This run uses the IHP SG13G2 PDK with a modified .lib file. The gates' delay, capacitance and power values were changed, so the results differ from those of the original IHP SG13G2. The other PDK files (.lef, .gds, wire RC) are unchanged.

==> src/rtl/i2s_fifo_bridge_ctrl_if.sv <==
// APB bus bundle for the I2S FIFO bridge controller.
//   master : drives psel/penable/pwrite/paddr/pwdata, samples prdata/pready/pslverr
//   slave  : the opposite direction (used by i2s_fifo_bridge_ctrl)
`timescale 1ns/1ps
interface i2s_fifo_bridge_ctrl_if #(
    parameter int DATA_W = 32,
    parameter int ADDR_W = 8
);
    logic              psel;
    logic              penable;
    logic              pwrite;
    logic [ADDR_W-1:0] paddr;
    logic [DATA_W-1:0] pwdata;
    logic [DATA_W-1:0] prdata;
    logic              pready;
    logic              pslverr;

    modport master (
        output psel, penable, pwrite, paddr, pwdata,
        input  prdata, pready, pslverr
    );

    modport slave (
        input  psel, penable, pwrite, paddr, pwdata,
        output prdata, pready, pslverr
    );
endinterface

==> src/rtl/i2s_fifo_bridge_ctrl.sv <==
// I2S FIFO bridge controller.
// Moves single words between the APB data window and the I2S Tx/Rx FIFOs through
// one Tx holding word and one Rx holding word. Accesses that cannot be served
// yet are stretched with pready=0 and abandoned with pslverr after WAIT_MAX
// stalled cycles; such timeouts are counted as overruns (Tx) or underruns (Rx).
// Ports:
//   pclk, preset          clock (posedge) and asynchronous active-low reset
//   apb (slave modport)   psel/penable/pwrite/paddr/pwdata in, prdata/pready/pslverr out
//   tx_fifo_full in       Tx FIFO cannot accept
//   tx_fifo_wen/wdata out one-cycle push strobe and Tx holding word
//   rx_fifo_empty in      Rx FIFO has no data
//   rx_fifo_ren out       one-cycle pop strobe
//   rx_fifo_rdata in      pop data, valid the cycle after rx_fifo_ren
//   irq out               registered level interrupt
// Register map: 0x04 TXDATA (W), 0x08 RXDATA (R), 0x0C IRQ_EN (RW [2:0]),
//               0x10 STATUS (R, write clears counters and err).
`timescale 1ns/1ps
module i2s_fifo_bridge_ctrl #(
    parameter int DATA_W   = 32,
    parameter int ADDR_W   = 8,
    parameter int WAIT_MAX = 16,
    parameter int CNT_W    = 8
) (
    input  logic                  pclk,
    input  logic                  preset,
    i2s_fifo_bridge_ctrl_if.slave apb,
    input  logic                  tx_fifo_full,
    output logic                  tx_fifo_wen,
    output logic [DATA_W-1:0]     tx_fifo_wdata,
    input  logic                  rx_fifo_empty,
    output logic                  rx_fifo_ren,
    input  logic [DATA_W-1:0]     rx_fifo_rdata,
    output logic                  irq
);
    localparam logic [ADDR_W-1:0] ADDR_TX     = ADDR_W'(8'h04);
    localparam logic [ADDR_W-1:0] ADDR_RX     = ADDR_W'(8'h08);
    localparam logic [ADDR_W-1:0] ADDR_IRQ_EN = ADDR_W'(8'h0C);
    localparam logic [ADDR_W-1:0] ADDR_STATUS = ADDR_W'(8'h10);
    localparam int                WC_W        = $clog2(WAIT_MAX + 1);
    localparam logic [WC_W-1:0]   WAIT_LIMIT  = WC_W'(WAIT_MAX);
    localparam logic [CNT_W-1:0]  CNT_MAX     = '1;

    typedef enum logic {TX_EMPTY, TX_HELD} tx_state_t;
    typedef enum logic [1:0] {RX_IDLE, RX_REQ, RX_CAP, RX_FULL} rx_state_t;

    tx_state_t         tx_state_reg;
    rx_state_t         rx_state_reg;
    logic [DATA_W-1:0] tx_hold_reg;
    logic [DATA_W-1:0] rx_hold_reg;
    logic [WC_W-1:0]   wait_cnt_reg;
    logic [2:0]        irq_en_reg;
    logic              err_reg;

    // ---------------------------------------------------------------
    // Access decode
    // ---------------------------------------------------------------
    logic access, tx_wr, rx_rd, en_wr, status_clr;
    logic tx_stall, rx_stall, stall, timeout;
    logic tx_accept, rx_take, ovr_inc, udr_inc;

    assign access     = apb.psel & apb.penable;
    assign tx_wr      = access &  apb.pwrite & (apb.paddr == ADDR_TX);
    assign rx_rd      = access & ~apb.pwrite & (apb.paddr == ADDR_RX);
    assign en_wr      = access &  apb.pwrite & (apb.paddr == ADDR_IRQ_EN);
    assign status_clr = access &  apb.pwrite & (apb.paddr == ADDR_STATUS);

    assign tx_stall   = tx_wr & (tx_state_reg == TX_HELD);
    assign rx_stall   = rx_rd & (rx_state_reg != RX_FULL);
    assign stall      = tx_stall | rx_stall;
    // The stalled access is released with an error on the cycle the
    // counter has already seen WAIT_MAX stalled cycles.
    assign timeout    = stall & (wait_cnt_reg == WAIT_LIMIT);

    assign tx_accept  = tx_wr & (tx_state_reg == TX_EMPTY);
    assign rx_take    = rx_rd & (rx_state_reg == RX_FULL);
    assign ovr_inc    = timeout & tx_stall;
    assign udr_inc    = timeout & rx_stall;

    assign apb.pready  = ~stall | timeout;
    assign apb.pslverr = timeout;

    // ---------------------------------------------------------------
    // Saturating error counters: [0] overrun, [1] underrun
    // ---------------------------------------------------------------
    logic [1:0] cnt_inc;
    assign cnt_inc = {udr_inc, ovr_inc};

    genvar gi;
    generate
        for (gi = 0; gi < 2; gi++) begin : g_cnt
            logic [CNT_W-1:0] cnt_reg;
            always_ff @(posedge pclk or negedge preset) begin
                if (!preset) begin
                    cnt_reg <= '0;
                end else if (status_clr) begin
                    // A coincident event survives the clear as a count of one.
                    cnt_reg <= cnt_inc[gi] ? CNT_W'(1) : '0;
                end else if (cnt_inc[gi] && (cnt_reg != CNT_MAX)) begin
                    cnt_reg <= cnt_reg + 1'b1;
                end
            end
        end
    endgenerate

    logic [CNT_W-1:0] ovr_cnt, udr_cnt;
    assign ovr_cnt = g_cnt[0].cnt_reg;
    assign udr_cnt = g_cnt[1].cnt_reg;

    // ---------------------------------------------------------------
    // Read data mux
    // ---------------------------------------------------------------
    logic [31:0] status_word;
    assign status_word = {8'h00, 8'(udr_cnt), 8'(ovr_cnt), 4'h0, err_reg,
                          (rx_state_reg == RX_FULL), (tx_state_reg == TX_HELD),
                          tx_fifo_full};

    always_comb begin
        apb.prdata = '0;
        if (access && !apb.pwrite) begin
            case (apb.paddr)
                ADDR_RX:     apb.prdata = rx_take ? rx_hold_reg : '0;
                ADDR_IRQ_EN: apb.prdata = DATA_W'(irq_en_reg);
                ADDR_STATUS: apb.prdata = DATA_W'(status_word);
                default:     apb.prdata = '0;
            endcase
        end
    end

    // ---------------------------------------------------------------
    // Wait-state counter: runs only while an access is being stalled
    // ---------------------------------------------------------------
    always_ff @(posedge pclk or negedge preset) begin
        if (!preset) begin
            wait_cnt_reg <= '0;
        end else if (stall && !timeout) begin
            wait_cnt_reg <= wait_cnt_reg + 1'b1;
        end else begin
            wait_cnt_reg <= '0;
        end
    end

    // ---------------------------------------------------------------
    // Tx FSM: one holding word, pushed as soon as the FIFO has room
    // ---------------------------------------------------------------
    always_ff @(posedge pclk or negedge preset) begin
        if (!preset) begin
            tx_state_reg <= TX_EMPTY;
            tx_hold_reg  <= '0;
            tx_fifo_wen  <= 1'b0;
        end else begin
            tx_fifo_wen <= 1'b0;
            case (tx_state_reg)
                TX_EMPTY: begin
                    if (tx_accept) begin
                        tx_hold_reg  <= apb.pwdata;
                        tx_state_reg <= TX_HELD;
                    end
                end
                TX_HELD: begin
                    // Holding word stays on wdata through the push cycle.
                    if (!tx_fifo_full) begin
                        tx_fifo_wen  <= 1'b1;
                        tx_state_reg <= TX_EMPTY;
                    end
                end
                default: tx_state_reg <= TX_EMPTY;
            endcase
        end
    end

    assign tx_fifo_wdata = tx_hold_reg;

    // ---------------------------------------------------------------
    // Rx FSM: pop one word, capture it a cycle later, hold until read
    // ---------------------------------------------------------------
    always_ff @(posedge pclk or negedge preset) begin
        if (!preset) begin
            rx_state_reg <= RX_IDLE;
            rx_hold_reg  <= '0;
            rx_fifo_ren  <= 1'b0;
        end else begin
            rx_fifo_ren <= 1'b0;
            case (rx_state_reg)
                RX_IDLE: begin
                    if (!rx_fifo_empty) begin
                        rx_fifo_ren  <= 1'b1;
                        rx_state_reg <= RX_REQ;
                    end
                end
                RX_REQ: rx_state_reg <= RX_CAP;
                RX_CAP: begin
                    rx_hold_reg  <= rx_fifo_rdata;
                    rx_state_reg <= RX_FULL;
                end
                RX_FULL: begin
                    if (rx_take) begin
                        rx_state_reg <= RX_IDLE;
                    end
                end
                default: rx_state_reg <= RX_IDLE;
            endcase
        end
    end

    // ---------------------------------------------------------------
    // Control registers, sticky error flag and interrupt
    // ---------------------------------------------------------------
    always_ff @(posedge pclk or negedge preset) begin
        if (!preset) begin
            irq_en_reg <= 3'b000;
            err_reg    <= 1'b0;
            irq        <= 1'b0;
        end else begin
            if (en_wr) begin
                irq_en_reg <= apb.pwdata[2:0];
            end
            if (timeout) begin
                err_reg <= 1'b1;
            end else if (status_clr) begin
                err_reg <= 1'b0;
            end
            irq <= (irq_en_reg[0] & (tx_state_reg == TX_EMPTY)) |
                   (irq_en_reg[1] & (rx_state_reg == RX_FULL))  |
                   (irq_en_reg[2] & err_reg);
        end
    end
endmodule
==> src/flat_wrapper.sv <==
// flat-port wrapper written by rule: the top's interface ports become plain ports
module i2s_fifo_bridge_ctrl_flat 
#(
    parameter int DATA_W   = 32,
    parameter int ADDR_W   = 8,
    parameter int WAIT_MAX = 16,
    parameter int CNT_W    = 8
)
  (pclk, preset, tx_fifo_full, tx_fifo_wen, tx_fifo_wdata, rx_fifo_empty, rx_fifo_ren, rx_fifo_rdata, irq, apb_psel, apb_penable, apb_pwrite, apb_paddr, apb_pwdata, apb_prdata, apb_pready, apb_pslverr);
  i2s_fifo_bridge_ctrl_if #(.DATA_W(DATA_W), .ADDR_W(ADDR_W)) apb_i ();
  input  logic pclk;
  input  logic preset;
  input  logic tx_fifo_full;
  output logic tx_fifo_wen;
  output logic [DATA_W-1:0] tx_fifo_wdata;
  input  logic rx_fifo_empty;
  output logic rx_fifo_ren;
  input  logic [DATA_W-1:0] rx_fifo_rdata;
  output logic irq;
  input wire logic [$bits(apb_i.psel)-1:0] apb_psel;
  input wire logic [$bits(apb_i.penable)-1:0] apb_penable;
  input wire logic [$bits(apb_i.pwrite)-1:0] apb_pwrite;
  input wire logic [$bits(apb_i.paddr)-1:0] apb_paddr;
  input wire logic [$bits(apb_i.pwdata)-1:0] apb_pwdata;
  output wire logic [$bits(apb_i.prdata)-1:0] apb_prdata;
  output wire logic [$bits(apb_i.pready)-1:0] apb_pready;
  output wire logic [$bits(apb_i.pslverr)-1:0] apb_pslverr;
  assign apb_i.psel = apb_psel;
  assign apb_i.penable = apb_penable;
  assign apb_i.pwrite = apb_pwrite;
  assign apb_i.paddr = apb_paddr;
  assign apb_i.pwdata = apb_pwdata;
  assign apb_prdata = apb_i.prdata;
  assign apb_pready = apb_i.pready;
  assign apb_pslverr = apb_i.pslverr;
  i2s_fifo_bridge_ctrl #(.DATA_W(DATA_W), .ADDR_W(ADDR_W), .WAIT_MAX(WAIT_MAX), .CNT_W(CNT_W)) u_core (.pclk(pclk), .preset(preset), .apb(apb_i), .tx_fifo_full(tx_fifo_full), .tx_fifo_wen(tx_fifo_wen), .tx_fifo_wdata(tx_fifo_wdata), .rx_fifo_empty(rx_fifo_empty), .rx_fifo_ren(rx_fifo_ren), .rx_fifo_rdata(rx_fifo_rdata), .irq(irq));
endmodule
==> config.mk <==
export PLATFORM = ihp-sg13g2
export DESIGN_NAME = i2s_fifo_bridge_ctrl_flat
export DESIGN_NICKNAME = d
export VERILOG_FILES = /design/src/rtl/i2s_fifo_bridge_ctrl_if.sv /design/src/rtl/i2s_fifo_bridge_ctrl.sv /design/src/flat_wrapper.sv
export SDC_FILE = /design/constraint.sdc
export NUM_CORES = 1
export LEC_CHECK = 0
export BUFFER_PORTS_ARGS = -buffer_cell sg13g2_buf_1
export CORE_AREA = 22 22 155 158
export DETAILED_ROUTE_END_ITERATION = 10
export DIE_AREA = 0 0 177 180
export GPL_ROUTABILITY_DRIVEN = 1
export HOLD_SLACK_MARGIN = 0.08
export LIB_FILES = /design/modified/sg13g2_stdcell_typ_1p20V_25C.lib
export PLACE_DENSITY = 0.81
export SLEW_MARGIN = 10
export SYNTH_ARGS = -nofsm -noshare
export SYNTH_HDL_FRONTEND = slang
export SYNTH_SLANG_ARGS = --single-unit
==> constraint.sdc <==
create_clock -name pclk -period 2 [get_ports pclk]
set_clock_uncertainty 0.15 [all_clocks]
set_input_delay 0.5 -clock pclk [delete_from_list [all_inputs] [get_ports pclk]]
set_output_delay 0.5 -clock pclk [all_outputs]
set_load 0.01 [all_outputs]
==> ihp-sg13g2_excerpts/config.mk <==
# Excerpt of ihp-sg13g2/config.mk
# The design's config.mk overrides what is set with ?=.
export DONT_USE_CELLS += \
sg13g2_lgcp_1 \
sg13g2_sighold \
sg13g2_slgcp_1 \
sg13g2_dfrbp_2
export MIN_ROUTING_LAYER    ?= Metal2
export MAX_ROUTING_LAYER    ?= Metal5
==> ihp-sg13g2_excerpts/tech.lef <==
# Excerpt of ihp-sg13g2/lef/sg13g2_tech.lef
LAYER Metal2
  TYPE ROUTING ;
  DIRECTION VERTICAL ;
  PITCH 0.48 ;
  WIDTH 0.20 ;
END Metal2
LAYER Metal3
  TYPE ROUTING ;
  DIRECTION HORIZONTAL ;
  PITCH 0.42 ;
  WIDTH 0.20 ;
END Metal3
LAYER Metal4
  TYPE ROUTING ;
  DIRECTION VERTICAL ;
  PITCH 0.48 ;
  WIDTH 0.20 ;
END Metal4
LAYER Metal5
  TYPE ROUTING ;
  DIRECTION HORIZONTAL ;
  PITCH 0.42 ;
  WIDTH 0.20 ;
END Metal5
# Excerpt of ihp-sg13g2/lef/sg13g2_stdcell.lef
SITE CoreSite
  CLASS CORE ;
  SIZE 0.48 BY 3.78 ;
END CoreSite
==> ihp-sg13g2_excerpts/setRC.tcl <==
# Excerpt of ihp-sg13g2/setRC.tcl
# Resistance in kohm and capacitance in pF, per um of wire. Final timing uses extracted values instead.
set_layer_rc -layer Metal2 -resistance 2.53519E-03 -capacitance 1.69121E-04
set_layer_rc -layer Metal3 -resistance 1.54329E-03 -capacitance 1.82832E-04
set_layer_rc -layer Metal4 -resistance 6.31424E-04 -capacitance 1.66454E-04
set_layer_rc -layer Metal5 -resistance 6.84051E-04 -capacitance 8.57431E-05
set_wire_rc -signal -resistance 2.07259E-03 -capacitance 1.73072E-04
set_wire_rc -clock -resistance 2.48603E-03 -capacitance 1.44812E-04
==> ihp-sg13g2_excerpts/modified/cells.lib <==
/* Modified .lib (not the original IHP SG13G2 values) */
/* An excerpt, not the whole library; the values are the modified ones that the flow read. It holds,
   for a selection of cell families, the type with the most total area after synthesis of the first
   run. Some cells of the worst setup path after layout of the first run are included. Delay tables
   are given for some arcs of that path, cut to the rows and columns near its slews and loads.
   Further tables are examples, with their first few index points only. Everything else is left out.
   */
/* /design/modified/sg13g2_stdcell_typ_1p20V_25C.lib (modified) */
library (sg13g2_stdcell_typ_1p20V_25C) {
  delay_model : table_lookup;
  capacitive_load_unit (1,pf);
  leakage_power_unit : "1pW";
  time_unit : "1ns";
  voltage_unit : "1V";
  nom_voltage : 1.2;
  power_lut_template (POWER_7x7ds1) {
    variable_1 : input_transition_time;
    variable_2 : total_output_net_capacitance;
  }
  lu_table_template (TIMING_DELAY_7x7ds1) {
    variable_1 : input_net_transition;
    variable_2 : total_output_net_capacitance;
  }
  power_lut_template (passive_POWER_7x1ds1) {
    variable_1 : input_transition_time;
  }
  cell (sg13g2_a21oi_2) {
    area : 14.5152;
    pin (Y) {
      direction : "output";
      function : "!((A1*A2)+B1)";
      timing () {
        related_pin : "A1";
        timing_sense : negative_unate;
        timing_type : combinational;
        cell_rise (TIMING_DELAY_7x7ds1) {
          index_1 ("0.0186, 0.0966");
          index_2 ("0.001, 0.0468");
          values ( \
            "0.0362858, 0.151742", \
            "0.0572032, 0.179259" \
          );
        }
      }
    }
    pin (A1) {
      direction : "input";
      capacitance : 0.00523174;
    }
    pin (A2) {
      direction : "input";
      capacitance : 0.00547225;
    }
    pin (B1) {
      direction : "input";
      capacitance : 0.0050761;
    }
  }
  cell (sg13g2_a22oi_1) {
    area : 10.8486;
    cell_leakage_power : 129.144;
    pin (Y) {
      direction : "output";
      function : "!((A1*A2)+(B1*B2))";
    }
    pin (A1) {
      direction : "input";
      capacitance : 0.00279325;
    }
    pin (A2) {
      direction : "input";
      capacitance : 0.00278612;
    }
    pin (B1) {
      direction : "input";
      capacitance : 0.00273408;
    }
    pin (B2) {
      direction : "input";
      capacitance : 0.00271385;
    }
  }
  cell (sg13g2_and2_1) {
    area : 9.072;
    cell_leakage_power : 130.73;
    pin (X) {
      direction : "output";
      function : "(A*B)";
      timing () {
        related_pin : "A";
        timing_sense : positive_unate;
        timing_type : combinational;
        cell_rise (TIMING_DELAY_7x7ds1) {
          index_1 ("0.0186, 0.0966");
          index_2 ("0.001, 0.0234");
          values ( \
            "0.053038, 0.108066", \
            "0.0787898, 0.134596" \
          );
        }
      }
    }
    pin (A) {
      direction : "input";
      capacitance : 0.00195777;
    }
    pin (B) {
      direction : "input";
      capacitance : 0.00195281;
    }
  }
  cell (sg13g2_buf_1) {
    area : 7.2576;
    cell_leakage_power : 111.42;
    pin (X) {
      direction : "output";
      function : "A";
    }
    pin (A) {
      direction : "input";
      capacitance : 0.00210495;
    }
  }
  cell (sg13g2_buf_8) {
    area : 23.5872;
    pin (X) {
      direction : "output";
      function : "A";
      timing () {
        related_pin : "A";
        timing_sense : positive_unate;
        timing_type : combinational;
        cell_fall (TIMING_DELAY_7x7ds1) {
          index_1 ("0.0186, 0.0966, 0.174");
          index_2 ("0.001, 0.1872, 0.312");
          values ( \
            "0.0680841, 0.138871, 0.177446", \
            "0.108214, 0.180307, 0.218947", \
            "0.134932, 0.209362, 0.248019" \
          );
        }
      }
    }
    pin (A) {
      direction : "input";
      capacitance : 0.00796618;
    }
  }
  cell (sg13g2_dfrbpq_1) {
    area : 48.9888;
    cell_leakage_power : 576.883;
    pin (Q) {
      direction : "output";
      function : "IQ";
      timing () {
        related_pin : "CLK";
        timing_sense : non_unate;
        timing_type : rising_edge;
        cell_rise (TIMING_DELAY_7x7ds1) {
          index_1 ("0.0186, 0.0966, 0.174");
          index_2 ("0.001, 0.0234");
          values ( \
            "0.14537, 0.206047", \
            "0.180311, 0.241523", \
            "0.204183, 0.265283" \
          );
        }
      }
    }
    pin (CLK) {
      direction : "input";
      capacitance : 0.00191108;
      internal_power () {
        rise_power (passive_POWER_7x1ds1) {
          index_1 ("0.0186, 0.0966, 0.174");
          values ( \
            "0.00773276, 0.00746235, 0.00748083" \
          );
        }
      }
    }
    pin (D) {
      direction : "input";
      capacitance : 0.000979538;
    }
    pin (RESET_B) {
      direction : "input";
      capacitance : 0.0035098;
    }
    ff (IQ,IQN) {
      clear : "RESET_B'";
      clocked_on : "CLK";
      next_state : "D";
    }
  }
  cell (sg13g2_inv_1) {
    area : 5.4432;
    cell_leakage_power : 75.6038;
    pin (Y) {
      direction : "output";
      function : "!(A)";
      timing () {
        related_pin : "A";
        timing_sense : negative_unate;
        timing_type : combinational;
        cell_rise (TIMING_DELAY_7x7ds1) {
          index_1 ("0.0186, 0.0966");
          index_2 ("0.001, 0.0234");
          values ( \
            "0.0242663, 0.100178", \
            "0.0470034, 0.150307" \
          );
        }
      }
    }
    pin (A) {
      direction : "input";
      capacitance : 0.0026954;
    }
  }
  cell (sg13g2_mux2_1) {
    area : 18.144;
    cell_leakage_power : 369.509;
    pin (X) {
      direction : "output";
      function : "(!S*A0)+(S*A1)";
      timing () {
        related_pin : "A0";
        timing_sense : positive_unate;
        timing_type : combinational;
        cell_rise (TIMING_DELAY_7x7ds1) {
          index_1 ("0.0186, 0.0966, 0.174");
          index_2 ("0.001, 0.0234, 0.039");
          values ( \
            "0.0614324, 0.116346, 0.150862", \
            "0.0890472, 0.144219, 0.178811", \
            "0.107839, 0.163705, 0.198408" \
          );
        }
      }
      internal_power () {
        related_pin : "S";
        rise_power (POWER_7x7ds1) {
          index_1 ("0.0186, 0.0966, 0.174");
          index_2 ("0.001, 0.0234");
          values ( \
            "0.00789679, 0.00822791", \
            "0.00781732, 0.00813166", \
            "0.00779018, 0.00804292" \
          );
        }
      }
    }
    pin (A0) {
      direction : "input";
      capacitance : 0.00244688;
    }
    pin (A1) {
      direction : "input";
      capacitance : 0.00253846;
    }
    pin (S) {
      direction : "input";
      capacitance : 0.00444427;
    }
  }
  cell (sg13g2_nand2_1) {
    area : 7.2576;
    cell_leakage_power : 72.3086;
    pin (Y) {
      direction : "output";
      function : "!(A*B)";
    }
    pin (A) {
      direction : "input";
      capacitance : 0.00230874;
    }
    pin (B) {
      direction : "input";
      capacitance : 0.0023825;
    }
  }
  cell (sg13g2_nand2_2) {
    area : 10.8864;
    pin (Y) {
      direction : "output";
      function : "!(A*B)";
      timing () {
        related_pin : "A";
        timing_sense : negative_unate;
        timing_type : combinational;
        cell_fall (TIMING_DELAY_7x7ds1) {
          index_1 ("0.0186, 0.0966");
          index_2 ("0.001, 0.0468");
          values ( \
            "0.0330332, 0.1529", \
            "0.0579104, 0.202163" \
          );
        }
      }
    }
    pin (A) {
      direction : "input";
      capacitance : 0.0044733;
    }
    pin (B) {
      direction : "input";
      capacitance : 0.0045705;
    }
  }
  cell (sg13g2_nor2_1) {
    area : 7.2576;
    cell_leakage_power : 68.8265;
    pin (Y) {
      direction : "output";
      function : "!(A+B)";
      internal_power () {
        related_pin : "B";
        rise_power (POWER_7x7ds1) {
          index_1 ("0.0186, 0.0966");
          index_2 ("0.001, 0.0234");
          values ( \
            "0.00133116, 0.00158014", \
            "0.00128145, 0.00142919" \
          );
        }
      }
    }
    pin (A) {
      direction : "input";
      capacitance : 0.00264539;
    }
    pin (B) {
      direction : "input";
      capacitance : 0.00253958;
    }
  }
  cell (sg13g2_nor2_2) {
    area : 10.8864;
    pin (Y) {
      direction : "output";
      function : "!(A+B)";
      timing () {
        related_pin : "B";
        timing_sense : negative_unate;
        timing_type : combinational;
        cell_rise (TIMING_DELAY_7x7ds1) {
          index_1 ("0.0966, 0.174");
          index_2 ("0.001, 0.0234");
          values ( \
            "0.0484898, 0.125247", \
            "0.0584172, 0.151916" \
          );
        }
      }
    }
    pin (A) {
      direction : "input";
      capacitance : 0.00504889;
    }
    pin (B) {
      direction : "input";
      capacitance : 0.00487576;
    }
  }
  cell (sg13g2_o21ai_1) {
    area : 9.072;
    cell_leakage_power : 112.71;
    pin (Y) {
      direction : "output";
      function : "!((A1+A2)*B1)";
      timing () {
        related_pin : "A1";
        timing_sense : negative_unate;
        timing_type : combinational;
        cell_rise (TIMING_DELAY_7x7ds1) {
          index_1 ("0.0186, 0.0966");
          index_2 ("0.001, 0.0234");
          values ( \
            "0.0695152, 0.232572", \
            "0.0991622, 0.266273" \
          );
        }
      }
    }
    pin (A1) {
      direction : "input";
      capacitance : 0.00350641;
    }
    pin (A2) {
      direction : "input";
      capacitance : 0.00347422;
    }
    pin (B1) {
      direction : "input";
      capacitance : 0.00333802;
    }
  }
  cell (sg13g2_or3_1) {
    area : 12.7008;
    pin (X) {
      direction : "output";
      function : "(A+B+C)";
      timing () {
        related_pin : "A";
        timing_sense : positive_unate;
        timing_type : combinational;
        cell_fall (TIMING_DELAY_7x7ds1) {
          index_1 ("0.0186, 0.0966");
          index_2 ("0.001, 0.0234");
          values ( \
            "0.183492, 0.286914", \
            "0.220763, 0.324399" \
          );
        }
      }
    }
    pin (A) {
      direction : "input";
      capacitance : 0.00246452;
    }
    pin (B) {
      direction : "input";
      capacitance : 0.00240125;
    }
    pin (C) {
      direction : "input";
      capacitance : 0.00228293;
    }
  }
  cell (sg13g2_or4_1) {
    area : 14.5152;
    cell_leakage_power : 129.073;
    pin (X) {
      direction : "output";
      function : "(A+B+C+D)";
    }
    pin (A) {
      direction : "input";
      capacitance : 0.00245846;
    }
    pin (B) {
      direction : "input";
      capacitance : 0.00237229;
    }
    pin (C) {
      direction : "input";
      capacitance : 0.00234117;
    }
    pin (D) {
      direction : "input";
      capacitance : 0.00226318;
    }
  }
  cell (sg13g2_xnor2_1) {
    area : 14.5152;
    cell_leakage_power : 296.046;
    pin (Y) {
      direction : "output";
      function : "!(A^B)";
      timing () {
        related_pin : "A";
        timing_sense : non_unate;
        timing_type : combinational;
        cell_rise (TIMING_DELAY_7x7ds1) {
          index_1 ("0.0186, 0.0966");
          index_2 ("0.001, 0.0234, 0.039");
          values ( \
            "0.0745227, 0.255389, 0.378595", \
            "0.112255, 0.299459, 0.423164" \
          );
        }
      }
    }
    pin (A) {
      direction : "input";
      capacitance : 0.00477852;
    }
    pin (B) {
      direction : "input";
      capacitance : 0.00432506;
    }
  }
}
(results with the modified .lib)
=== The excerpt's cells in the synthesized netlist of the first run ===
{| class="wikitable"
|+ Instances and area
! library cell !! count !! area (um^2)
|-
| dfrbpq_1 || 95 || 4,653.9
|-
| mux2_1 || 69 || 1,251.9
|-
| nor2_1 || 37 || 268.5
|-
| a22oi_1 || 22 || 238.7
|-
| and2_1 || 15 || 136.1
|-
| o21ai_1 || 14 || 127.0
|-
| nand2_1 || 16 || 116.1
|-
| buf_1 || 14 || 101.6
|-
| xnor2_1 || 7 || 101.6
|-
| buf_8 || 3 || 70.8
|-
| inv_1 || 11 || 59.9
|-
| or4_1 || 4 || 58.1
|-
| or3_1 || 4 || 50.8
|-
| other types (14) || 59 || 602.4
|-
| all cells || 370 || 7,837.4
|}

=== Worst setup path after layout of the first run, arc by arc ===
With extracted wires. A load is pins plus wire; the timer also models wire resistance, so a delay can differ from the table's value at that load.

* Path kind: input-to-output
* Input arrival: 0.5000 ns

{| class="wikitable"
|+ Arcs
! library cell !! pins !! transitions !! input wire delay (ns) !! input slew (ns) !! fanout !! load (pF) !! arc delay (ns) !! output arrival (ns)
|-
| buf_8 || A->X || fall->fall || 0.0001 || 0.0002 || 2 || 0.0103 || 0.0621 || 0.5622
|-
| or3_1 || A->X || fall->fall || 0.0001 || 0.0203 || 2 || 0.0052 || 0.2039 || 0.7662
|-
| or4_1 || C->X || fall->fall || 0.0000 || 0.0550 || 2 || 0.0146 || 0.3188 || 1.0850
|-
| nor2_2 || B->Y || fall->rise || 0.0003 || 0.1098 || 2 || 0.0122 || 0.0898 || 1.1751
|-
| buf_2 || A->X || rise->rise || 0.0000 || 0.0742 || 1 || 0.0096 || 0.1038 || 1.2790
|-
| buf_8 || A->X || rise->rise || 0.0001 || 0.0355 || 7 || 0.0466 || 0.0880 || 1.3671
|-
| nand2_2 || A->Y || rise->fall || 0.0012 || 0.0387 || 1 || 0.0126 || 0.0713 || 1.4396
|-
| a21oi_2 || A1->Y || fall->rise || 0.0002 || 0.0613 || 1 || 0.0101 || 0.0713 || 1.5111
|-
| buf_8 || A->X || rise->rise || 0.0001 || 0.0716 || 1 || 0.0138 || 0.0935 || 1.6048
|}

* Arrival: 1.6050 ns
* Data required time: 1.3500 ns
* Path slack: -0.2550 ns

(results with the modified .lib)
==> reports/metrics.cfg, run 1 <==
[status]
status = finished, violations left
violations = fanout limit, setup timing

[timing]
rsz0062_at_grt = true
setup_ws_ns = -0.255
min_period_over_period_pct = 113
slew_headroom_pct = 89.2
worst_pin_slew_ns = 0.270
setup-tns-final_ns = -7.32
drv_fanout = 1
finalCriticalPeriod_ns = 2.25
setup_viol = 34
hold_viol_final = 0
fmax_ghz = 0.443
final-max-slew-violation-count = 0

[floorplan]
rows = 35
n_tap_cell = 0
die_w_um = 177
start_util_pct = 44.7
dieArea_um2 = 31900
die_h_um = 180
io_pins = 148
fp.coreArea_um2 = 17500

[yosys]
netlist_instances = 370
ys_types = 27
dominantRegCellSynth = dfrbpq_1
yosysWarnings = 1
seq_area_frac_synth_pct = 59.4
netlist_area_um2 = 7840
synth.avg_cell_area_um2 = 21.2
synth_fp_nets = 449
synth-seq-cells = 95

[clock_tree]
clock_path_buffers = 2
cts_made_buffers = 17
cts_root_buffer = buf_4
cts_num_sinks = 95
htree_num_levels = 4
clk_transition_reported_paths_ns = 0.03
clock_latency_ns = 0.35
cts_tree = done

[routing]
totalWireLength_mm = 17.3
avgViaCountPerCell = 5.83
drt_iter0_drc = 178
ant_nets = 0
dr.pass1.iters = 4
via_count = 3479
post_drt_wl_per_cell_um = 29.0
drc_errors = 0

[global_route]
antenna_found_initial = 0
grt_pass1_wl_mm = 26.2
metal3_usage_pct = 10.7
groute.usage.overall_pct = 7.34
grt_max_degree = 17
grt_pass1_vias = 3661
grt.busiest_layer = Metal2
grtUsagemetal4_pct = 0
grt_use_metal2_pct = 19.6
grt-ovfl-total = 0

[setup_path]
cp.required_ns = 1.35
critPathLaunch = apb_paddr[6]
cp-endpoint = apb_prdata[0]
cp-start-kind = primary input
reg2reg_from = u_core.wait_cnt_reg[0]
path_class = in2out
crit_cells = 9
cp_slowest_cell = or4_1
path_buf_inv = 4
worst_path_dominant_cell_family = simple AND/OR/NAND/NOR gates
max_stage_delay_ns = 0.32
worst_setup_path_end_kind = primary output
ff2ff_setup_slack_ns = 0.44
cp_common_cell = buf_8
crit_arrival_ns = 1.60
critPathMaxFanout = 7
r2r_end = u_core.g_cnt[0].cnt_reg[6]
rr_worst_depth = 5
crit_chain = buf_8 > or3_1 > or4_1 > nor2_2 > buf_2 > buf_8 > nand2_2 > a21oi_2 > buf_8

[final_layout]
mostFrequentLayoutCells = buf_1, dfrbpq_1, mux2_1
fin_util_pct = 58.8
n_fill_cell = 891
nNetsFinal = 677
diodes = 0
final_common_cell = buf_1
area_delta_synth_final_pct = 31.5
layout-drive-gt1-share_pct = 17.4

[placed_design]
hpwl_mm = 14.0
gp_congestion = 0.542
port_buffers = 147

[power_and_ir_drop]
power.ir.vdd_worst_v = 0.00240
power_density_nw_per_um2 = 261
p_leak_nw = 733

[min_path]
whs_path_depth = 1
hp-class = reg2reg

[job]
drv_cap = 0

## cell families after synthesis
logic type / share of synthesized area (%)
buffers and inverters: 2.96
AND/OR/NAND/NOR: 14.2
multiplexers: 16.0
XOR/XNOR: 1.85
flip-flops: 59.4
AO/OA/AOI/OAI: 5.64
## synth_stat cells (2+ instances only)
| library cell | count | area [um^2] |
|---|---|---|
| dfrbpq_1 | 95 | 4650 |
| nor3_1 | 9 | 81.6 |
| or4_1 | 4 | 58.1 |
| and2_1 | 15 | 136 |
| nor2_1 | 37 | 269 |
| nand3_1 | 12 | 109 |
| nand2_1 | 16 | 116 |
| o21ai_1 | 14 | 127 |
| xor2_1 | 3 | 43.5 |
| inv_1 | 11 | 59.9 |
| nand2b_1 | 3 | 27.2 |
| or3_1 | 4 | 50.8 |
| mux2_1 | 69 | 1250 |
| buf_1 | 14 | 102 |
| a21oi_1 | 7 | 63.5 |
| nand4_1 | 6 | 65.3 |
| nor4_1 | 4 | 43.5 |
| or2_1 | 4 | 36.3 |
| nor2b_1 | 5 | 45.4 |
| a22oi_1 | 22 | 239 |
| buf_8 | 3 | 70.8 |
| and3_1 | 2 | 25.4 |
| xnor2_1 | 7 | 102 |
## how the worst min path moves through the flow
| stage | end | from |
|---|---|---|
| floorplan | u_core.rx_fifo_ren | u_core.rx_state_reg[1] |
| global placement | u_core.rx_fifo_ren | u_core.rx_state_reg[1] |
| detailed placement | u_core.rx_fifo_ren | u_core.rx_state_reg[1] |
| CTS | u_core.rx_fifo_ren | u_core.rx_state_reg[1] |
| global route | u_core.tx_fifo_wen | tx_fifo_full |
| finish | u_core.rx_fifo_ren | u_core.rx_state_reg[1] |
## area by class of cell
class | count | area (um^2) | area share [%]
multi-input combinational | 247 | 3070 | 29.8
clock buffer | 18 | 399 | 3.87
timing repair buffer | 226 | 2120 | 20.6
inverter | 11 | 59.9 | 0.581
sequential | 95 | 4650 | 45.2
## where the power goes
part | total (mW) | switching [mW] | internal [mW]
logic | 0.100 | 0.0556 | 0.0446
registers | 1.83 | 0.0112 | 1.82
clock network | 0.755 | 0.371 | 0.383
## what timing repair did
| item | 4_1_cts | 5_1_grt |
|---|---|---|
| endpoints found under the setup margin | 34 | 34 |
| endpoints found under the hold margin | 0 | 0 |
| gates cloned | 0 | 0 |
| setup buffers | 5 | 4 |
| pin swaps | 10 | 13 |
| resized for setup | 39 | 21 |
| hold buffers | 0 | 0 |
## metrics by stage
stage                     setup WS (ns)  hold WS, ns  total power [mW]  instance area (um^2)  instances
after floorplan                 -0.0814       0.0804              1.87                  7960        370
after global routing             -0.309        0.110              2.80                 10300        597
after global placement           -0.325       0.0937              1.94                  9550        570
after detailed placement         -0.349        0.104              1.95                  9550        570
after CTS                        -0.268        0.113              2.72                 10100        593
final                            -0.255        0.112              2.69                 10300        597
## layer usage
layer   share of wire (%)  wire length, um  up-vias
Metal4                2.5              435        2
Metal1                  -                -     1838
Metal2                 57             9940     1561
Metal3                 40             6940       78
Metal5               0.11               19        -
Note: power is estimated with default switching activity, not from simulation.
==> run 2, diff against run 1 <==
==> constraint.sdc (replaced) <==
create_clock -name pclk -period 2 [get_ports pclk]
set_clock_uncertainty 0.15 [all_clocks]
set_input_delay 0.4 -clock pclk [delete_from_list [all_inputs] [get_ports pclk]]
set_output_delay 0.4 -clock pclk [all_outputs]
set_load 0.01 [all_outputs]
(results with the modified .lib)
==> run 2 against run 1 <==
Net effect: the run still ends with fanout limit, setup timing unresolved; global-route usage is 0.77 points higher; worst hold slack better by 0.0073 ns; clock-buffer cell count stayed put; die area stayed put; design area is 9.6% higher; sequential power hardly changed; combinational power is 52% higher; cell count is 9.2% higher; critical path depth stayed put; register-to-register slack worse by 0.04 ns; non-clock buffer count is 55 higher; critical endpoint is now apb_prdata[25].
==> reports/metrics.cfg, run 2 (synthesis results as in run 1) <==
[final_layout]
area_delta_synth_final_pct = 44.1
mostFrequentLayoutCells = buf_1, dfrbpq_1, mux2_1
diodes = 0  ; unchanged
multi_input_area_um2 = 3010  ; -2.1%
n_fill_cell = 811  ; -9.0%
final_common_cell = buf_1
fin_util_pct = 64.5  ; +5.7 points
nNetsFinal = 732  ; +8.1%
regArea_um2 = 4650  ; unchanged
layout-drive-gt1-share_pct = 13.5  ; -3.9 points

[timing]
min_period_over_period_pct = 104  ; -8.3 points
rsz0062_at_grt = true
setup-tns-final_ns = -1.74  ; +5.58 ns
drv_fanout = 1  ; unchanged
slew_headroom_pct = 84.8  ; -4.5 points
holdWs_ns = 0.120  ; +0.00729 ns
hold_viol_final = 0  ; unchanged
fmax_ghz = 0.479  ; +8.0%
setup_ws_ns = -0.0884  ; +0.167 ns
final-max-slew-violation-count = 0  ; unchanged
worst_pin_slew_ns = 0.382  ; +0.112 ns
setup_viol = 32  ; -5.9%
finalCriticalPeriod_ns = 2.09  ; -0.167 ns

[floorplan]
die_h_um = 180  ; unchanged
start_util_pct = 44.7  ; unchanged
fp.coreArea_um2 = 17500  ; unchanged
rows = 35  ; unchanged
dieArea_um2 = 31900  ; unchanged
n_tap_cell = 0  ; unchanged
die_w_um = 177  ; unchanged
io_pins = 148  ; unchanged

[routing]
post_drt_wl_per_cell_um = 29.3  ; +1.0%
drt_iter0_drc = 160  ; -10%
via_count = 3766  ; +8.2%
drc_errors = 0  ; unchanged
ant_nets = 0  ; unchanged
totalWireLength_mm = 19.1  ; +10%
dr.pass1.iters = 4  ; unchanged
avgViaCountPerCell = 5.78  ; -0.88%

[status]
violations = fanout limit, setup timing
status = finished, violations left

[global_route]
antenna_found_initial = 0  ; unchanged
grt_pass1_vias = 3976  ; +8.6%
grt_max_degree = 17  ; unchanged
grt-ovfl-total = 0  ; unchanged
groute.usage.overall_pct = 8.10  ; +0.77 points
grt_pass1_wl_mm = 29.0  ; +11%

[setup_path]
cp-start-kind = primary input
worst_setup_path_end_kind = primary output
crit_arrival_ns = 1.54  ; -0.06 ns
ff2ff_setup_slack_ns = 0.40  ; -0.04 ns
critPathMaxFanout = 8  ; +1
path_class = in2out
reg2reg_from = u_core.wait_cnt_reg[0]
rr_worst_depth = 6  ; +1
r2r_end = u_core.g_cnt[0].cnt_reg[7]
cp.required_ns = 1.45  ; +0.10 ns
critPathLaunch = apb_paddr[5]
cp-endpoint = apb_prdata[25]

[placed_design]
gp_congestion = 0.581  ; +7.0%
hpwl_mm = 14.3  ; +2.0%
port_buffers = 147  ; unchanged

[power_and_ir_drop]
power_frac_seq_pct = 66.8  ; -1.4 points
p_leak_nw = 670  ; -8.6%
clockPowerShare_pct = 27.6  ; -0.5 points
power.ir.vdd_worst_v = 0.00535  ; +120%
p_total_mw = 2.74  ; +2.1%
switchingPower_uw = 451  ; +2.9%
p_int_mw = 2.29  ; +1.9%
power.share.combinational_pct = 5.6  ; +1.9 points
switching_share_pct = 16.4  ; +0.13 points
power_density_nw_per_um2 = 243  ; -6.9%

[clock_tree]
clk_transition_reported_paths_ns = 0.04  ; about the same
cts_made_buffers = 17  ; unchanged
cts_num_sinks = 95  ; unchanged
htree_num_levels = 4  ; unchanged
clock_latency_ns = 0.35  ; about the same
cts_tree = done
cts_root_buffer = buf_4
clock_path_buffers = 2  ; unchanged

[min_path]
hp-class = reg2reg
whs_path_depth = 1  ; unchanged

[job]
drv_cap = 0  ; unchanged

## run 2: cell count changes in the layout (fill, tap and decap cells not counted)
| cell | change |
|---|---|
| buf_16 | +1 |
| nor2_1 | +17 |
| buf_4 | +4 |
| nor2_2 | -17 |
| and2_1 | -1 |
| buf_1 | -12 |
| nand2_1 | +1 |
| and2_2 | +1 |
| buf_2 | -4 |
| nand2_2 | -1 |
| dlygate4sd3_1 | +66 |
## run 2: how the worst min path moves through the flow
stage / from / endpoint
5_1_grt: u_core.tx_fifo_wdata[2] / u_core.tx_fifo_wdata[2]
6_report: u_core.rx_state_reg[1] / u_core.rx_fifo_ren
3_3_place_gp: u_core.rx_state_reg[1] / u_core.rx_fifo_ren
2_1_floorplan: u_core.rx_state_reg[1] / u_core.rx_fifo_ren
4_1_cts: apb_pwdata[0] / u_core.tx_fifo_wdata[0]
3_5_place_dp: u_core.rx_state_reg[1] / u_core.rx_fifo_ren
## run 2: layer usage
| metal | routed length, um | vias up | share of wire (%) | track usage [%] |
|---|---|---|---|---|
| Metal3 | 7780 | 82 | 41 | 11.8 |
| Metal4 | 511 | 4 | 2.7 | 0.278 |
| Metal1 | - | 1956 | - | - |
| Metal5 | 7 | - | 0.037 | 0 |
| Metal2 | 10800 | 1724 | 57 | 21.4 |
## run 2: what timing repair did
item                                    4_1_cts  5_1_grt
setup buffers                                 2        4
endpoints found under the hold margin        65        4
endpoints found under the setup margin       34       34
resized for setup                            42       25
hold buffers                                 64        2
cloned                                        0        0
pin swaps                                    19        7
## run 2: power groups by stage
stage	Clock, mW	Sequential (mW)	Combinational, mW
floorplan	0	1.85	0.0227
global placement	0	1.85	0.0864
detailed placement	0	1.85	0.0913
CTS	0.787	1.83	0.145
global route	0.854	1.83	0.168
finish	0.757	1.83	0.152
## run 2: through the flow
step           setup slack [ns]  cells  area, um^2
4_1_cts                 -0.0949    646       11000
6_report                -0.0884    652       11300
3_5_place_dp             -0.151    562        9420
2_1_floorplan           0.00270    370        7840
3_3_place_gp            -0.0852    562        9420
5_1_grt                  -0.143    652       11300
## run 2: final cells by class
class                           count  area share (%)
Timing Repair Buffer              281            28.1
Sequential cell                    95            41.2
Clock buffer                       18            3.53
Multi-Input combinational cell    247            26.6
Inverter                           11           0.530
## run 2: critical path, cell delays in order
cell	delay (ns)
buf_16	0.06
or3_1	0.21
or4_1	0.34
nor2_2	0.07
buf_8	0.12
buf_16	0.09
buf_16	0.07
and2_1	0.09
buf_8	0.08
==> run 3, diff against run 2 <==
SKIP_LAST_GASP = 1   (was unset)
(results with the modified .lib)
==> run 3 against run 2 <==
Net effect: the flow still finishes with violations (fanout limit, setup timing); critical path type unchanged; non-clock buffer count unchanged; cell count stayed put; wire length increased by 0.17%; fmax about the same; critical endpoint unchanged; clock-buffer cell count is the same; highest routed layer unchanged; die area unchanged; first-iteration DRC count decreased by 3.1%; utilization is the same.
==> reports/metrics.cfg, run 3 (synthesis results as in run 1) <==
[placed_design]
place_inst = 562  ; unchanged
hpwl_mm = 14.3  ; unchanged
placed_cell_area_um2 = 9420  ; unchanged
port_buffers = 147  ; unchanged
gp_congestion = 0.581  ; unchanged

[min_path]
hp-class = reg2reg
whs_path_depth = 1  ; unchanged

[global_route]
grt_pass1_wl_mm = 29.0  ; unchanged
antenna_found_initial = 0  ; unchanged
metal3_usage_pct = 11.8  ; unchanged
grt_max_degree = 17  ; unchanged
grtUsagemetal4_pct = 0.278  ; unchanged
grt-ovfl-total = 0  ; unchanged
grt_use_metal2_pct = 21.4  ; unchanged
groute.usage.overall_pct = 8.10  ; unchanged
grt_pass1_vias = 3976  ; unchanged
grt.busiest_layer = Metal2

[setup_path]
critPathMaxFanout = 8  ; unchanged
cp-start-kind = primary input
crit_arrival_ns = 1.54  ; about the same
crit_chain = buf_16 > or3_1 > or4_1 > nor2_2 > buf_8 > buf_16 > buf_16 > and2_1 > buf_8
cp_common_cell = buf_16
max_stage_delay_ns = 0.34  ; about the same
cp_slowest_cell = or4_1
worst_setup_path_end_kind = primary output
cp.required_ns = 1.45  ; about the same
path_class = in2out
rr_worst_depth = 6  ; unchanged

[timing]
setup_viol = 32  ; unchanged
rsz0062_at_grt = true
drv_fanout = 1  ; unchanged
min_period_over_period_pct = 104  ; about the same
setup_ws_ns = -0.0882  ; +0.000245 ns
fmax_ghz = 0.479  ; about the same
setup-tns-final_ns = -1.73  ; +0.00549 ns
slew_headroom_pct = 84.8  ; unchanged
final-max-slew-violation-count = 0  ; unchanged
worst_pin_slew_ns = 0.382  ; +0.000000238 ns
hold_viol_final = 0  ; unchanged
finalCriticalPeriod_ns = 2.09  ; -0.000246 ns

[routing]
avgViaCountPerCell = 5.80  ; +0.35%
drc_errors = 0  ; unchanged
post_drt_wl_per_cell_um = 29.4  ; +0.17%
via_count = 3779  ; +0.35%
drt_iter0_drc = 155  ; -3.1%
totalWireLength_mm = 19.2  ; +0.17%
ant_nets = 0  ; unchanged
dr.pass1.iters = 4  ; unchanged

[power_and_ir_drop]
power.ir.vdd_worst_v = 0.00539  ; +0.58%
p_int_mw = 2.29  ; about the same
power_frac_seq_pct = 66.8  ; about the same
switching_share_pct = 16.5  ; +0.054 points
p_leak_nw = 670  ; unchanged
switchingPower_uw = 452  ; +0.39%
p_total_mw = 2.74  ; about the same
clockPowerShare_pct = 27.7  ; about the same
power.share.combinational_pct = 5.6  ; about the same
power_density_nw_per_um2 = 243  ; about the same

[final_layout]
diodes = 0  ; unchanged
mostFrequentLayoutCells = buf_1, dfrbpq_1, mux2_1
finalNonFillerCells = 652  ; unchanged
area_delta_synth_final_pct = 44.1  ; unchanged
final_common_cell = buf_1
nNetsFinal = 732  ; unchanged
fin_area_um2 = 11300  ; unchanged
layout-drive-gt1-share_pct = 13.5  ; unchanged

[status]
status = finished, violations left
violations = fanout limit, setup timing

[clock_tree]
cts_num_sinks = 95  ; unchanged
clk_transition_reported_paths_ns = 0.04  ; about the same
clock_path_buffers = 2  ; unchanged
htree_num_levels = 4  ; unchanged
clock_latency_ns = 0.35  ; about the same
cts_made_buffers = 17  ; unchanged
cts_root_buffer = buf_4
cts_tree = done

[floorplan]
io_pins = 148  ; unchanged
dieArea_um2 = 31900  ; unchanged
rows = 35  ; unchanged
n_tap_cell = 0  ; unchanged
die_w_um = 177  ; unchanged
start_util_pct = 44.7  ; unchanged
die_h_um = 180  ; unchanged
fp.coreArea_um2 = 17500  ; unchanged

[job]
drv_cap = 0  ; unchanged

run 3: cell counts in the layout (fill, tap and decap cells not counted):
No cell type changed its count.
run 3: per-layer routing:
| layer | share of wire [%] | wire (um) |
|---|---|---|
| Metal5 | 0.026 | 5 |
| Metal4 | 2.3 | 434 |
| Metal3 | 41 | 7780 |
| Metal2 | 57 | 10900 |
run 3: worst max-delay path, delay by kind of cell:
family                 cells  cell delay (ns)
buffers and inverters      5             0.42
AND/OR/NAND/NOR            4             0.71
run 3: layout make-up:
type | instances | area [um^2]
multi-input combinational | 247 | 3010
timing repair buffer | 281 | 3180
clock buffer | 18 | 399
fill | 811 | 6230
inverter | 11 | 59.9
sequential | 95 | 4650
run 3: timing repair:
action,4_1_cts,5_1_grt
pin swaps,18,7
setup buffers,2,4
endpoints found under the setup margin,34,34
hold buffers,64,2
resized for setup,42,25
hold endpoints to repair,65,4
run 3: power by group through the flow:
stage               combinational (mW)  clock [mW]  sequential (mW)
finish                           0.152       0.759             1.83
global route                     0.168       0.854             1.83
CTS                              0.145       0.787             1.83
detailed placement              0.0913           0             1.85
global placement                0.0864           0             1.85
floorplan                       0.0227           0             1.85
run 3: stage by stage:
| step | setup slack, ns | util, % | hold WS (ns) |
|---|---|---|---|
| final | -0.0882 | 64.5 | 0.120 |
| after detailed placement | -0.151 | 53.8 | 0.115 |
| after global routing | -0.143 | 64.5 | 0.133 |
| after CTS | -0.0949 | 63.0 | 0.0813 |
| after floorplan | 0.00270 | - | 0.0804 |
| after global placement | -0.0852 | 53.8 | 0.102 |
run 3: worst paths after layout:
kind	slack, ns	end	from
min in group asynchronous	0.21	u_core.tx_fifo_wdata[0]	preset
setup / recovery	-0.09	apb_prdata[25]	apb_paddr[5]
max in group asynchronous	1.00	u_core.rx_hold_reg[2]	preset
hold reg to reg	0.12	u_core.rx_fifo_ren	u_core.rx_state_reg[1]
setup reg to reg	0.40	u_core.g_cnt[0].cnt_reg[7]	u_core.wait_cnt_reg[0]
hold / removal	0.12	u_core.rx_fifo_ren	u_core.rx_state_reg[1]
